==> src/rtl/cap_line_writer_pkg.sv <==
// Shared constants and FSM state encoding for the capture line writer.
package cap_line_writer_pkg;

  localparam int BURST_LEN_DEF    = 8;
  localparam int SCR_SIZE_BIT_DEF = 12;
  localparam int LINE_W           = 9;
  localparam int ADDR_W_DEF       = LINE_W + SCR_SIZE_BIT_DEF;

  function automatic int addr_w(input int scr_size_bit);
    return LINE_W + scr_size_bit;
  endfunction

  typedef enum logic [2:0] {
    ST_IDLE      = 3'd0,
    ST_WAIT_DATA = 3'd1,
    ST_REQ       = 3'd2,
    ST_BURST     = 3'd3,
    ST_DONE      = 3'd4
  } state_t;

endpackage

==> src/rtl/cap_line_writer_if.sv <==
// Bundle between the line writer, the capture FIFO read side and the SDRAM write controller.
interface cap_line_writer_if
  import cap_line_writer_pkg::*;
#(
  parameter int SCR_SIZE_BIT = SCR_SIZE_BIT_DEF
) ();

  logic                             i_line_start;
  logic [LINE_W-1:0]                i_line;
  logic [SCR_SIZE_BIT-1:0]          i_x_size;
  logic [11:0]                      i_fifo_data;
  logic [8:0]                       i_fifo_usedw;
  logic                             o_fifo_rdreq;
  logic                             o_burst_req;
  logic [addr_w(SCR_SIZE_BIT)-1:0]  o_burst_addr;
  logic [8:0]                       o_burst_len;
  logic                             i_burst_ack;
  logic                             i_data_next;
  logic [15:0]                      o_wr_data;
  logic                             o_line_done;
  logic                             o_busy;
  logic                             o_overrun;

  modport master (
    input  i_line_start, i_line, i_x_size, i_fifo_data, i_fifo_usedw,
    input  i_burst_ack, i_data_next,
    output o_fifo_rdreq, o_burst_req, o_burst_addr, o_burst_len,
    output o_wr_data, o_line_done, o_busy, o_overrun
  );

  modport slave (
    output i_line_start, i_line, i_x_size, i_fifo_data, i_fifo_usedw,
    output i_burst_ack, i_data_next,
    input  o_fifo_rdreq, o_burst_req, o_burst_addr, o_burst_len,
    input  o_wr_data, o_line_done, o_busy, o_overrun
  );

endinterface

==> src/rtl/cap_line_writer.sv <==
// Moves one captured line from the show-ahead FIFO into SDRAM as a series of bursts.
//   state      | meaning
//   IDLE       | waiting for a line start
//   WAIT_DATA  | sizing next burst, waiting for enough FIFO words
//   REQ        | burst request held until controller acknowledges
//   BURST      | popping one FIFO word per controller data strobe
//   DONE       | one-cycle line-done pulse
module cap_line_writer
  import cap_line_writer_pkg::*;
#(
  parameter int BURST_LEN    = BURST_LEN_DEF,
  parameter int SCR_SIZE_BIT = SCR_SIZE_BIT_DEF
) (
  input  logic              i_clk,
  input  logic              i_reset_n,
  cap_line_writer_if.master bus
);

  localparam int CW = SCR_SIZE_BIT;
  localparam logic [31:0] BURST_LEN_W = 32'(BURST_LEN);

  state_t            state_q, state_d;
  logic [LINE_W-1:0] line_q;
  logic [CW-1:0]     size_q;
  logic [CW-1:0]     col_q;
  logic [8:0]        len_q;
  logic [8:0]        wcnt_q;
  logic              overrun_q;

  logic [CW-1:0]     remain;
  logic [8:0]        len_calc;
  logic [CW-1:0]     col_next;
  logic              pop;
  logic              last_word;

  always_comb begin
    remain    = size_q - col_q;
    len_calc  = (32'(remain) >= BURST_LEN_W) ? 9'(BURST_LEN) : 9'(remain);
    col_next  = col_q + CW'(len_q);
    // Gated by reset so an abandoned burst cannot steal one more word.
    pop       = i_reset_n && (state_q == ST_BURST) && bus.i_data_next
                && (bus.i_fifo_usedw != 9'd0);
    last_word = pop && ((wcnt_q + 9'd1) == len_q);
  end

  always_comb begin
    state_d = state_q;
    case (state_q)
      ST_IDLE: begin
        if (bus.i_line_start) begin
          state_d = (bus.i_x_size != '0) ? ST_WAIT_DATA : ST_DONE;
        end
      end
      ST_WAIT_DATA: begin
        if (bus.i_fifo_usedw >= len_calc) state_d = ST_REQ;
      end
      ST_REQ: begin
        if (bus.i_burst_ack) state_d = ST_BURST;
      end
      ST_BURST: begin
        if (last_word) state_d = (col_next == size_q) ? ST_DONE : ST_WAIT_DATA;
      end
      ST_DONE: state_d = ST_IDLE;
      default: state_d = ST_IDLE;
    endcase
  end

  always_ff @(posedge i_clk) begin
    if (!i_reset_n) begin
      state_q   <= ST_IDLE;
      line_q    <= '0;
      size_q    <= '0;
      col_q     <= '0;
      len_q     <= '0;
      wcnt_q    <= '0;
      overrun_q <= 1'b0;
    end else begin
      state_q <= state_d;
      if (bus.i_line_start && (state_q != ST_IDLE)) overrun_q <= 1'b1;
      case (state_q)
        ST_IDLE: begin
          if (bus.i_line_start && (bus.i_x_size != '0)) begin
            line_q <= bus.i_line;
            size_q <= bus.i_x_size;
            col_q  <= '0;
            wcnt_q <= '0;
          end
        end
        ST_WAIT_DATA: len_q <= len_calc;
        ST_BURST: begin
          if (last_word) begin
            wcnt_q <= '0;
            col_q  <= col_next;
          end else if (pop) begin
            wcnt_q <= wcnt_q + 9'd1;
          end
        end
        default: ;
      endcase
    end
  end

  assign bus.o_fifo_rdreq = pop;
  assign bus.o_burst_req  = (state_q == ST_REQ);
  assign bus.o_burst_addr = {line_q, col_q};
  assign bus.o_burst_len  = len_q;
  assign bus.o_wr_data    = {4'b0000, bus.i_fifo_data};
  assign bus.o_line_done  = (state_q == ST_DONE);
  assign bus.o_busy       = (state_q != ST_IDLE);
  assign bus.o_overrun    = overrun_q;

endmodule

==> src/flat_wrapper.sv <==
// flat-port wrapper written by rule: the top's interface ports become plain ports
module cap_line_writer_flat import cap_line_writer_pkg::*;
#(
  parameter int BURST_LEN    = BURST_LEN_DEF,
  parameter int SCR_SIZE_BIT = SCR_SIZE_BIT_DEF
)
  (i_clk, i_reset_n, bus_i_line_start, bus_i_line, bus_i_x_size, bus_i_fifo_data, bus_i_fifo_usedw, bus_i_burst_ack, bus_i_data_next, bus_o_fifo_rdreq, bus_o_burst_req, bus_o_burst_addr, bus_o_burst_len, bus_o_wr_data, bus_o_line_done, bus_o_busy, bus_o_overrun);
  cap_line_writer_if #(.SCR_SIZE_BIT(SCR_SIZE_BIT)) bus_i ();
  input  logic i_clk;
  input  logic i_reset_n;
  input wire logic [$bits(bus_i.i_line_start)-1:0] bus_i_line_start;
  input wire logic [$bits(bus_i.i_line)-1:0] bus_i_line;
  input wire logic [$bits(bus_i.i_x_size)-1:0] bus_i_x_size;
  input wire logic [$bits(bus_i.i_fifo_data)-1:0] bus_i_fifo_data;
  input wire logic [$bits(bus_i.i_fifo_usedw)-1:0] bus_i_fifo_usedw;
  input wire logic [$bits(bus_i.i_burst_ack)-1:0] bus_i_burst_ack;
  input wire logic [$bits(bus_i.i_data_next)-1:0] bus_i_data_next;
  output wire logic [$bits(bus_i.o_fifo_rdreq)-1:0] bus_o_fifo_rdreq;
  output wire logic [$bits(bus_i.o_burst_req)-1:0] bus_o_burst_req;
  output wire logic [$bits(bus_i.o_burst_addr)-1:0] bus_o_burst_addr;
  output wire logic [$bits(bus_i.o_burst_len)-1:0] bus_o_burst_len;
  output wire logic [$bits(bus_i.o_wr_data)-1:0] bus_o_wr_data;
  output wire logic [$bits(bus_i.o_line_done)-1:0] bus_o_line_done;
  output wire logic [$bits(bus_i.o_busy)-1:0] bus_o_busy;
  output wire logic [$bits(bus_i.o_overrun)-1:0] bus_o_overrun;
  assign bus_i.i_line_start = bus_i_line_start;
  assign bus_i.i_line = bus_i_line;
  assign bus_i.i_x_size = bus_i_x_size;
  assign bus_i.i_fifo_data = bus_i_fifo_data;
  assign bus_i.i_fifo_usedw = bus_i_fifo_usedw;
  assign bus_i.i_burst_ack = bus_i_burst_ack;
  assign bus_i.i_data_next = bus_i_data_next;
  assign bus_o_fifo_rdreq = bus_i.o_fifo_rdreq;
  assign bus_o_burst_req = bus_i.o_burst_req;
  assign bus_o_burst_addr = bus_i.o_burst_addr;
  assign bus_o_burst_len = bus_i.o_burst_len;
  assign bus_o_wr_data = bus_i.o_wr_data;
  assign bus_o_line_done = bus_i.o_line_done;
  assign bus_o_busy = bus_i.o_busy;
  assign bus_o_overrun = bus_i.o_overrun;
  cap_line_writer #(.BURST_LEN(BURST_LEN), .SCR_SIZE_BIT(SCR_SIZE_BIT)) u_core (.i_clk(i_clk), .i_reset_n(i_reset_n), .bus(bus_i));
endmodule
==> config.mk <==
export PLATFORM = ihp-sg13g2
export DESIGN_NAME = cap_line_writer_flat
export DESIGN_NICKNAME = d
export VERILOG_FILES = /design/src/rtl/cap_line_writer_pkg.sv /design/src/rtl/cap_line_writer_if.sv /design/src/rtl/cap_line_writer.sv /design/src/flat_wrapper.sv
export SDC_FILE = /design/constraint.sdc
export NUM_CORES = 1
export LEC_CHECK = 0
export BUFFER_PORTS_ARGS = -buffer_cell sg13g2_buf_2
export CORE_UTILIZATION = 51
export DETAILED_ROUTE_END_ITERATION = 12
export PLACE_DENSITY = 0.76
export SETUP_SLACK_MARGIN = 0.05
export SLEW_MARGIN = 10
export SYNTH_ARGS = -nofsm -noshare
export SYNTH_HDL_FRONTEND = slang
export SYNTH_SLANG_ARGS = --single-unit
==> constraint.sdc <==
create_clock -name i_clk -period 4.2 [get_ports i_clk]
set_input_delay 0.42 -clock i_clk [delete_from_list [all_inputs] [get_ports i_clk]]
set_output_delay 0.42 -clock i_clk [all_outputs]
set_load 0.005 [all_outputs]
Word level (Yosys, flattened, before mapping)
Cells that the tools add are included.
Widths: inputs -> output; s select.

word-level totals
  register bits = 55
  input bits = 47
  output and inout bits = 51
  word-level logic and storage cells = 54

operators by class
  add/sub/neg operators = 3
  order comparisons = 2
  eq/ne operators = 12
  multiplexer cells = 15
  reductions and logical operators = 15

operators by type and width
  operator             count
  $mux 9               4
  $mux 12              2
  $pmux 12 s2          1
  $mux 3               6
  $pmux 9 s2           1
  $add 12x9->12        1
  $eq 12x12->1         1
  $ge 12x4->1 const B  1
  $pmux 3 s4           1
  $reduce_bool 12->1   1
  $sub 12x12->12       1
  $add 9x1->9 const B  1
  $eq 9x9->1           1
  $ge 9x9->1           1
  $reduce_bool 9->1    1
  $eq 3x2->1 const B   2
  $logic_and 1x1->1    6
  $ne 2x1->1 const B   3
  $reduce_and 3->1     2
  $ne 2x2->1 const B   2
  $reduce_and 4->1     1
  $eq 3x1->1 const B   1
  $eq 3x3->1 const B   1
  $logic_not 3->1      1
  other kinds (4)      4

Logic depth before layout (Yosys ltp)
Gate-level depths: netlist (run 1).

  depth after elaboration = 7
  mapped depth = 13
  mapped depth without buffers = 9

Worst setup path before layout (run 1)
Ideal clock, no wire load.

  path kind = register -> register
  start = register u_core.col_q[0]
  end = register u_core.state_q[1]
  setup time = 0.127 ns
  data arrival time = 1.565 ns
  required time = 4.073 ns
  path slack = 2.508 ns
  cell stages (with the launch flop) = 12
  clock period less this slack = 1.692 ns
  cells stage by stage = dfrbpq_1 > buf_8 > nor2b_1 > a21o_1 > buf_2 > a221oi_1 > or4_1 > a22oi_1 > mux2_1 > or4_1 > a21o_1 > o21ai_1

on the way
  word-level cells in the longest chain between the ends = 6

ends and longest elaborated chain
  element                         line                   RTL
  start: declaration              cap_line_writer.sv:25  logic [CW-1:0] col_q;
  start signal: assignment        cap_line_writer.sv:93  col_q <= col_next;
  $sub 12x12->12 (*)              cap_line_writer.sv:37  remain = size_q - col_q;
  $ge 12x4->1                     cap_line_writer.sv:38  len_calc = (32'(remain) >= BURST_LEN_W) ? 9'(BURST_LEN) : 9'(remain);
  $mux 9 (*)                      cap_line_writer.sv:38
  $ge 9x9->1 (*)                  cap_line_writer.sv:55  if (bus.i_fifo_usedw >= len_calc) state_d = ST_REQ;
  $ne 2x1->1 (no line) (*)        -
  $reduce_and 4->1 (no line) (*)  -
  end signal: assignment          cap_line_writer.sv:78  state_q <= state_d;
  end: declaration                cap_line_writer.sv:22  state_t state_q, state_d;

Mark *: on every way between the ends. The rest lies on a longest branch, timed or not.
A chain may end at the register's enable or synchronous reset.

Worst setup path in the final report (run 1)
  start = register u_core.wcnt_q[0]
  end = register u_core.col_q[11]

on the way
  word-level cells in the longest chain between the ends = 5

ends and longest elaborated chain
  element                     line                   RTL
  start: declaration          cap_line_writer.sv:27  logic [8:0] wcnt_q;
  start signal: assignment    cap_line_writer.sv:95  wcnt_q <= wcnt_q + 9'd1;
  $add 9x1->9                 cap_line_writer.sv:43  last_word = pop && ((wcnt_q + 9'd1) == len_q);
  $eq 9x9->1                  cap_line_writer.sv:43
  $logic_and 1x1->1           cap_line_writer.sv:43
  $ne 2x1->1 (no line)        -
  $reduce_and 3->1 (no line)  -

Every way passes these cells.

==> results of run 1 <==
==> stage by stage <==
stage	power, mW	std cells	setup WS [ns]	hold WS (ns)	cell area (sq um)
floorplan	0.886	560	2.51	0.269	7240
global placement	0.942	591	2.30	0.273	7460
detailed placement	0.951	591	2.24	0.279	7460
CTS	1.14	606	2.24	0.294	7630
global route	1.19	606	2.05	0.333	7630
finish	1.13	606	2.23	0.286	7630
==> report_power, final <==
group | internal [mW] | switching (mW) | total [mW]
Clock | 0.0833 | 0.104 | 0.188
Combinational | 0.104 | 0.131 | 0.235
Sequential | 0.686 | 0.0238 | 0.710
Total | 0.874 | 0.259 | 1.13
==> kinds of logic after synthesis <==
logic type	after synthesis	share of synthesized area (%)
other	2	0.213
buffers and inverters	71	9.03
AOI/OAI and AO/OA	110	16.1
and+or+nand+nor	238	31.6
muxes	7	1.86
DFF	50	35.9
xor gates and xnor gates	25	5.31
==> cell type report <==
class / count / area [sq um] / area share [%]
tie cells: 59 / 428 / 5.62
inverters: 11 / 59.9 / 0.785
repair buffers: 91 / 777 / 10.2
multi-input cells: 380 / 3750 / 49.2
flip-flops and latches: 50 / 2450 / 32.1
clock buffers: 9 / 131 / 1.71
clock inverters: 6 / 32.7 / 0.428
==> registers in the layout, summed over array words and instances, names as in the netlist <==
name                    count
u_core.col_q               12
u_core.line_q               9
u_core.bus.o_burst_len      4
u_core.size_q              12
u_core.state_q              3
u_core.bus.o_overrun        1
u_core.wcnt_q               9
==> layer usage <==
metal | vias up | track usage, % | wire length [microns]
Metal5 | - | 0 | 0
Metal1 | 1877 | - | -
Metal3 | 101 | 12.5 | 5770
Metal4 | 0 | 0.183 | 426
Metal2 | 1611 | 20.5 | 7180
==> critical path, stage by stage, from the launching register on <==
cell	delay (ns)
dfrbpq_1	0.26
and4_1	0.25
and3_2	0.20
nand4_1	0.13
a221oi_1	0.26
and2_1	0.19
buf_1	0.18
nor2_2	0.13
nor3_2	0.11
xnor2_1	0.10
nor2_1	0.04
==> final timing paths <==
kind                        startpoint              endpoint  slack (ns)  cells past startpoint
setup / recovery      u_core.wcnt_q[0]      u_core.col_q[11]        2.23                     10
hold / removal    u_core.bus.o_overrun  u_core.bus.o_overrun        0.29                      2
setup reg to reg      u_core.wcnt_q[0]      u_core.col_q[11]        2.23                     10
hold reg to reg   u_core.bus.o_overrun  u_core.bus.o_overrun        0.29                      2
==> cell usage in the layout (no fill, tap or decap), types with 10 or more instances in the layout <==
cell type  count
a21o_1        10
a21oi_1       47
a22oi_1       10
and2_1        11
buf_1         27
buf_2         64
dfrbpq_1      50
inv_1         17
nand2_1       42
nand2b_1      38
nand3_1       21
nand3b_1      11
nor2_1        45
nor2b_1       17
nor3_1        11
o21ai_1       34
tiehi         50
xnor2_1       15
xor2_1        10
==> impl_results.md, run 1 <==
- Status: finished, final reports clean
- Syn Inst Count: ~500
- CP Class: reg2reg
- Detailed Routing Iterations Pass 1: 4
- Final hold vios: 0
- Nets: around 650
- FF+latch count, synth: 50
- Cell taking the most area after synthesis: dfrbpq_1
- TAP cells: 0
- Final worst-path cycle share: a little under half
- Sequential cell area fraction in the yosys report: 35.9%
- Sum Neg Setup Slack: 0 ns
- Worst VDD drop: between 4 and 5 mV
- Vias in the first global route: 3557
- CP Capture Type: register
- CTS Hold Buffers Added: 0
- IO Pins: 98
- Largest cells by area after synthesis: dfrbpq_1 (36%), a21oi_1 (6.2%), nand2b_1 (5.0%)
- Clock Tree Root: buf_4
- Die area: roughly 0.023 sq mm
- DRC violations left: 0
- H-tree depth: 3
- CTS clk-pin slew, worst paths: around 0.050 ns
- Worst-Skew Late Latency: between 0.2 and 0.25 ns
- CTS resizes: 0
- Worst path arrival time: about 2.1 ns
- Post-DR vias/cell: 5.92
- Die height: 151 microns
- Total of max-cap violations: 0
- Synth top cells by count: dfrbpq_1 (50), a21oi_1 (47), buf_1 (47)
- Synth Flop Type: dfrbpq_1
- PortBufs: 64
- Global route total overflow: 0
- FP Rows: 30
- Final clock skew: between 0.007 and 0.008 ns
- CTS Sinks: 50
- CTS tree: built
- FMAX: roughly 510 MHz
- Yosys cell types: 36
- Yosys top cell area share: 35.9%
- Worst slew pin tran: ~0.28 ns
- DRT iter0 DRCs: approximately 230
- Largest net degree at the start of global routing: 9
- Min Tclk post-route: 1.97 ns
- Layout fillers: approximately 750
- Routability cong.: ~0.51
- Maximum fanout along the worst path: 8
- Initial Util: 52.3%
- Global Route Usage Sum: 8.06%
- Power per cell area: between 100 and 150 mW/mm^2
- Total CTS buffers: 9
- Syn avg cell area: ~14 sq um
- Die width: between 150 and 200 microns
- Post-CTS Setup Bufs: 0
- Total Wirelength: 13.4 mm
- Via count: between 3k and 4k
- WL per Instance: 22.1 microns
- Max-fanout violation count: 0
- Synth warnings: 1
- First-pass GRT wire length: 21.3 mm
- # diodes: 0
- Count leader, synth: dfrbpq_1
- Antenna violations before repair: 0
- Worst Setup Start Kind: register
- Max Buffers Root-to-Sink: 2
- Total core area: between 0.01 and 0.015 sq mm
- Share of cells above drive strength 1: between 10% and 20%
- Unrepaired setup endpoints after global routing: no
- Hold Path Class: reg2reg
- Post-DP HPWL: 11.0 mm
- Layout Utilization: around three fifths
- Setup violations, final: 0
- Max Slew Vio Count: 0
- Max_slew headroom: roughly 89%
- Mapped Area: just under 0.007 sq mm
- Layout area overhead: 11.7%
- CP required: roughly 4.3 ns
- Pleak: about 370 nW
- Final ANT Viol Nets: 0
Note: power is estimated with default switching activity, not from simulation.
==> run 2, diff against run 1 <==
CORE_UTILIZATION = 50   (was 51)
PLACE_DENSITY = 0.78   (was 0.76)
clock period = 1.6 ns   (was 4.2 ns; I/O delays follow)
==> run 2 against run 1 <==
The run now ends with setup timing unresolved. Register-to-register slack lost 2.3 ns. Final cell count up 10%. Sequential power rose to 2.6 times the previous value. Worst hold slack worse by 0.19 ns. Clock-buffer cell count increased by 1. Non-clock buffer count is 60 higher. Setup slack got worse by 2.3 ns. Largest power group unchanged.
==> impl_results.md, run 2 (synthesized netlist as in run 1, its figures left out) <==
- Status: finished with violations
- Failing checks: setup timing
- Pre-CTS setup slack: -0.0612 ns (-2.30 ns)
- Die area: 0.0231 sq mm (+1.5%)
- Max incr delay on CP: 0.24 ns (-0.02 ns)
- Antenna violations before repair: 0 (unchanged)
- Max Buffers Root-to-Sink: 2 (unchanged)
- WL per Instance: 23.0 microns (+4.0%)
- Multi-input gate area: 0.00383 sq mm (+2.1%)
- DRT iter0 DRCs: 227 (-3.0%)
- Maximum fanout along the worst path: 3 (-5)
- Vias in the first global route: 3855 (+8.4%)
- DRC violations left: 0 (unchanged)
- FP Rows: 30 (unchanged)
- Total power: 3.06 mW (+170%)
- Die height: 152 microns (+0.76%)
- Final clock skew: 0.00737 ns (-0.000173 ns)
- Placed Cells incl. Taps: 627 (+6.1%)
- Worst slew pin tran: 0.227 ns (-0.0487 ns)
- Total Wirelength: 15.3 mm (+14%)
- Global Route Usage Sum: 8.83% (+0.76 points)
- Final hold vios: 0 (unchanged)
- CTS clk-pin slew, worst paths: 0.05 ns (about the same)
- Area post-placement: 0.00779 sq mm (+4.4%)
- Post-DR vias/cell: 5.83 (-1.5%)
- Max_slew headroom: 90.9% (+1.9 points)
- Share of cells above drive strength 1: 19.6% (+6.4 points)
- WHS: 0.0980 ns (-0.188 ns)
- Worst VDD drop: 6.41 mV (+59%)
- Worst-Skew Late Latency: 0.23 ns (about the same)
- Most common cell after layout, fill and taps aside: buf_2
- First-pass GRT wire length: 24.1 mm (+13%)
- Finished Layout Cells: 667 (+10%)
- CTS tree: built
- IO Pins: 98 (unchanged)
- TAP cells: 0 (unchanged)
- Detailed Routing Iterations Pass 1: 5 (+1)
- Layout area overhead: 21.2%
- PortBufs: 64 (unchanged)
- Clock Tree Root: buf_4
- Final ANT Viol Nets: 0 (unchanged)
- Die width: 152 microns (+0.76%)
- CP Capture Type: register
- CTS Sinks: 50 (unchanged)
- Unrepaired setup endpoints after global routing: yes
- Regs by FF count: u_core.col_q x12, u_core.size_q x12
- Worst Setup Start Kind: register
- Nets: 709 (+9.2%)
- R2R Setup Slk: -0.08 ns (-2.31 ns)
- Largest net degree at the start of global routing: 9 (unchanged)
- Design Area, Final: 0.00828 sq mm (+8.5%)
- Total CTS buffers: 9 (unchanged)
- Hold Path Depth: 3 (+1)
- CTS Hold Buffers Added: 0 (unchanged)
- FF+latch area: 0.00246 sq mm (+0.59%)
- Total of max-cap violations: 0 (unchanged)
- Initial Util: 51.8% (-0.43 points)
- Critical-path cell list: buf_2, nor2b_2, a21o_1, buf_2, a22oi_1, nand4_1, xor2_1, a221oi_1, or3_1, nor2_2, a221oi_1
- Via count: 3890 (+8.4%)
- FMAX: 596 MHz (+17%)
- Worst path arrival time: 1.76 ns (-0.32 ns)
- Min Tclk post-route: 1.68 ns (-0.292 ns)
- Post-DP HPWL: 12.0 mm (+9.8%)
- Worst Reg-to-Reg Cells: 11 (+1)
- # diodes: 0 (unchanged)
- Routability cong.: 0.538 (+5.0%)
- Max Slew Vio Count: 0 (unchanged)
- Layout fillers: 759 (+1.9%)
- Commonest non-fill, non-tap cells in the layout: buf_2 (83), buf_1 (63), tiehi (50)
- CP Class: reg2reg
- Slowest CP cell: a221oi_1
- CP required: 1.68 ns (-2.63 ns)
- H-tree depth: 3 (unchanged)
- Final setup margin: -0.0770 ns (-2.31 ns)
- Power per cell area: 369 mW/mm^2 (+150%)
- Final worst-path cycle share: 105% (+58 points)
- Hold Path Class: in2reg
- Pleak: 336 nW (-8.3%)
- Setup violations, final: 7 (+7)
- Max-fanout violation count: 0 (unchanged)
- Total core area: 0.0132 sq mm (+0.83%)
- Global route total overflow: 0 (unchanged)
==> run 2: timing repair <==
| item | CTS | global route |
|---|---|---|
| setup endpoints to repair | 19 | 26 |
| gates resized for setup | 15 | 25 |
| gates cloned | 0 | 0 |
| pin swaps | 13 | 35 |
| setup buffers | 12 | 13 |
==> run 2: routing by layer <==
| layer | up-vias | global-route usage [%] | routed length, microns |
|---|---|---|---|
| Metal2 | 1749 | 22.3 | 7990 |
| Metal4 | 0 | 0.275 | 704 |
| Metal5 | - | 0 | 0 |
| Metal3 | 144 | 13.8 | 6620 |
| Metal1 | 1997 | - | - |
==> run 2: critical path: cells and delay by family (launching register included) <==
kind | cells | cell delay, ns
AO/OA/AOI/OAI | 4 | 0.55
AND/OR/NAND/NOR | 4 | 0.48
flip-flops | 1 | 0.20
buffers and inverters | 2 | 0.17
XOR/XNOR | 1 | 0.15
==> run 2: area by class of cell <==
| class | instances | share of cell area, % |
|---|---|---|
| inverters | 11 | 0.723 |
| repair buffers | 151 | 16.0 |
| flip-flops and latches | 50 | 29.8 |
| tie cells | 59 | 5.17 |
| clock buffers | 10 | 1.67 |
| multi-input cells | 380 | 46.3 |
| clock inverters | 6 | 0.395 |
==> run 2: report_power, final <==
part	internal [mW]	total, mW	switching (mW)
Sequential	1.80	1.86	0.0551
Clock	0.226	0.518	0.292
Combinational	0.305	0.680	0.375
==> run 2: final timing paths <==
path,from,end
hold / removal,bus_i_line[2],u_core.line_q[2]
hold reg to reg,u_core.bus.o_overrun,u_core.bus.o_overrun
setup / recovery,u_core.col_q[1],u_core.bus.o_burst_len[3]
setup reg to reg,u_core.col_q[1],u_core.bus.o_burst_len[3]
==> run 2: per-stage QoR <==
stage | TNS [ns] | utilization (%)
after global routing | -1.87 | 62.8
final | -0.328 | 62.8
after CTS | -0.0376 | 61.6
after floorplan | -0.180 | -
after detailed placement | -0.298 | 59.2
after global placement | -0.0219 | 59.2
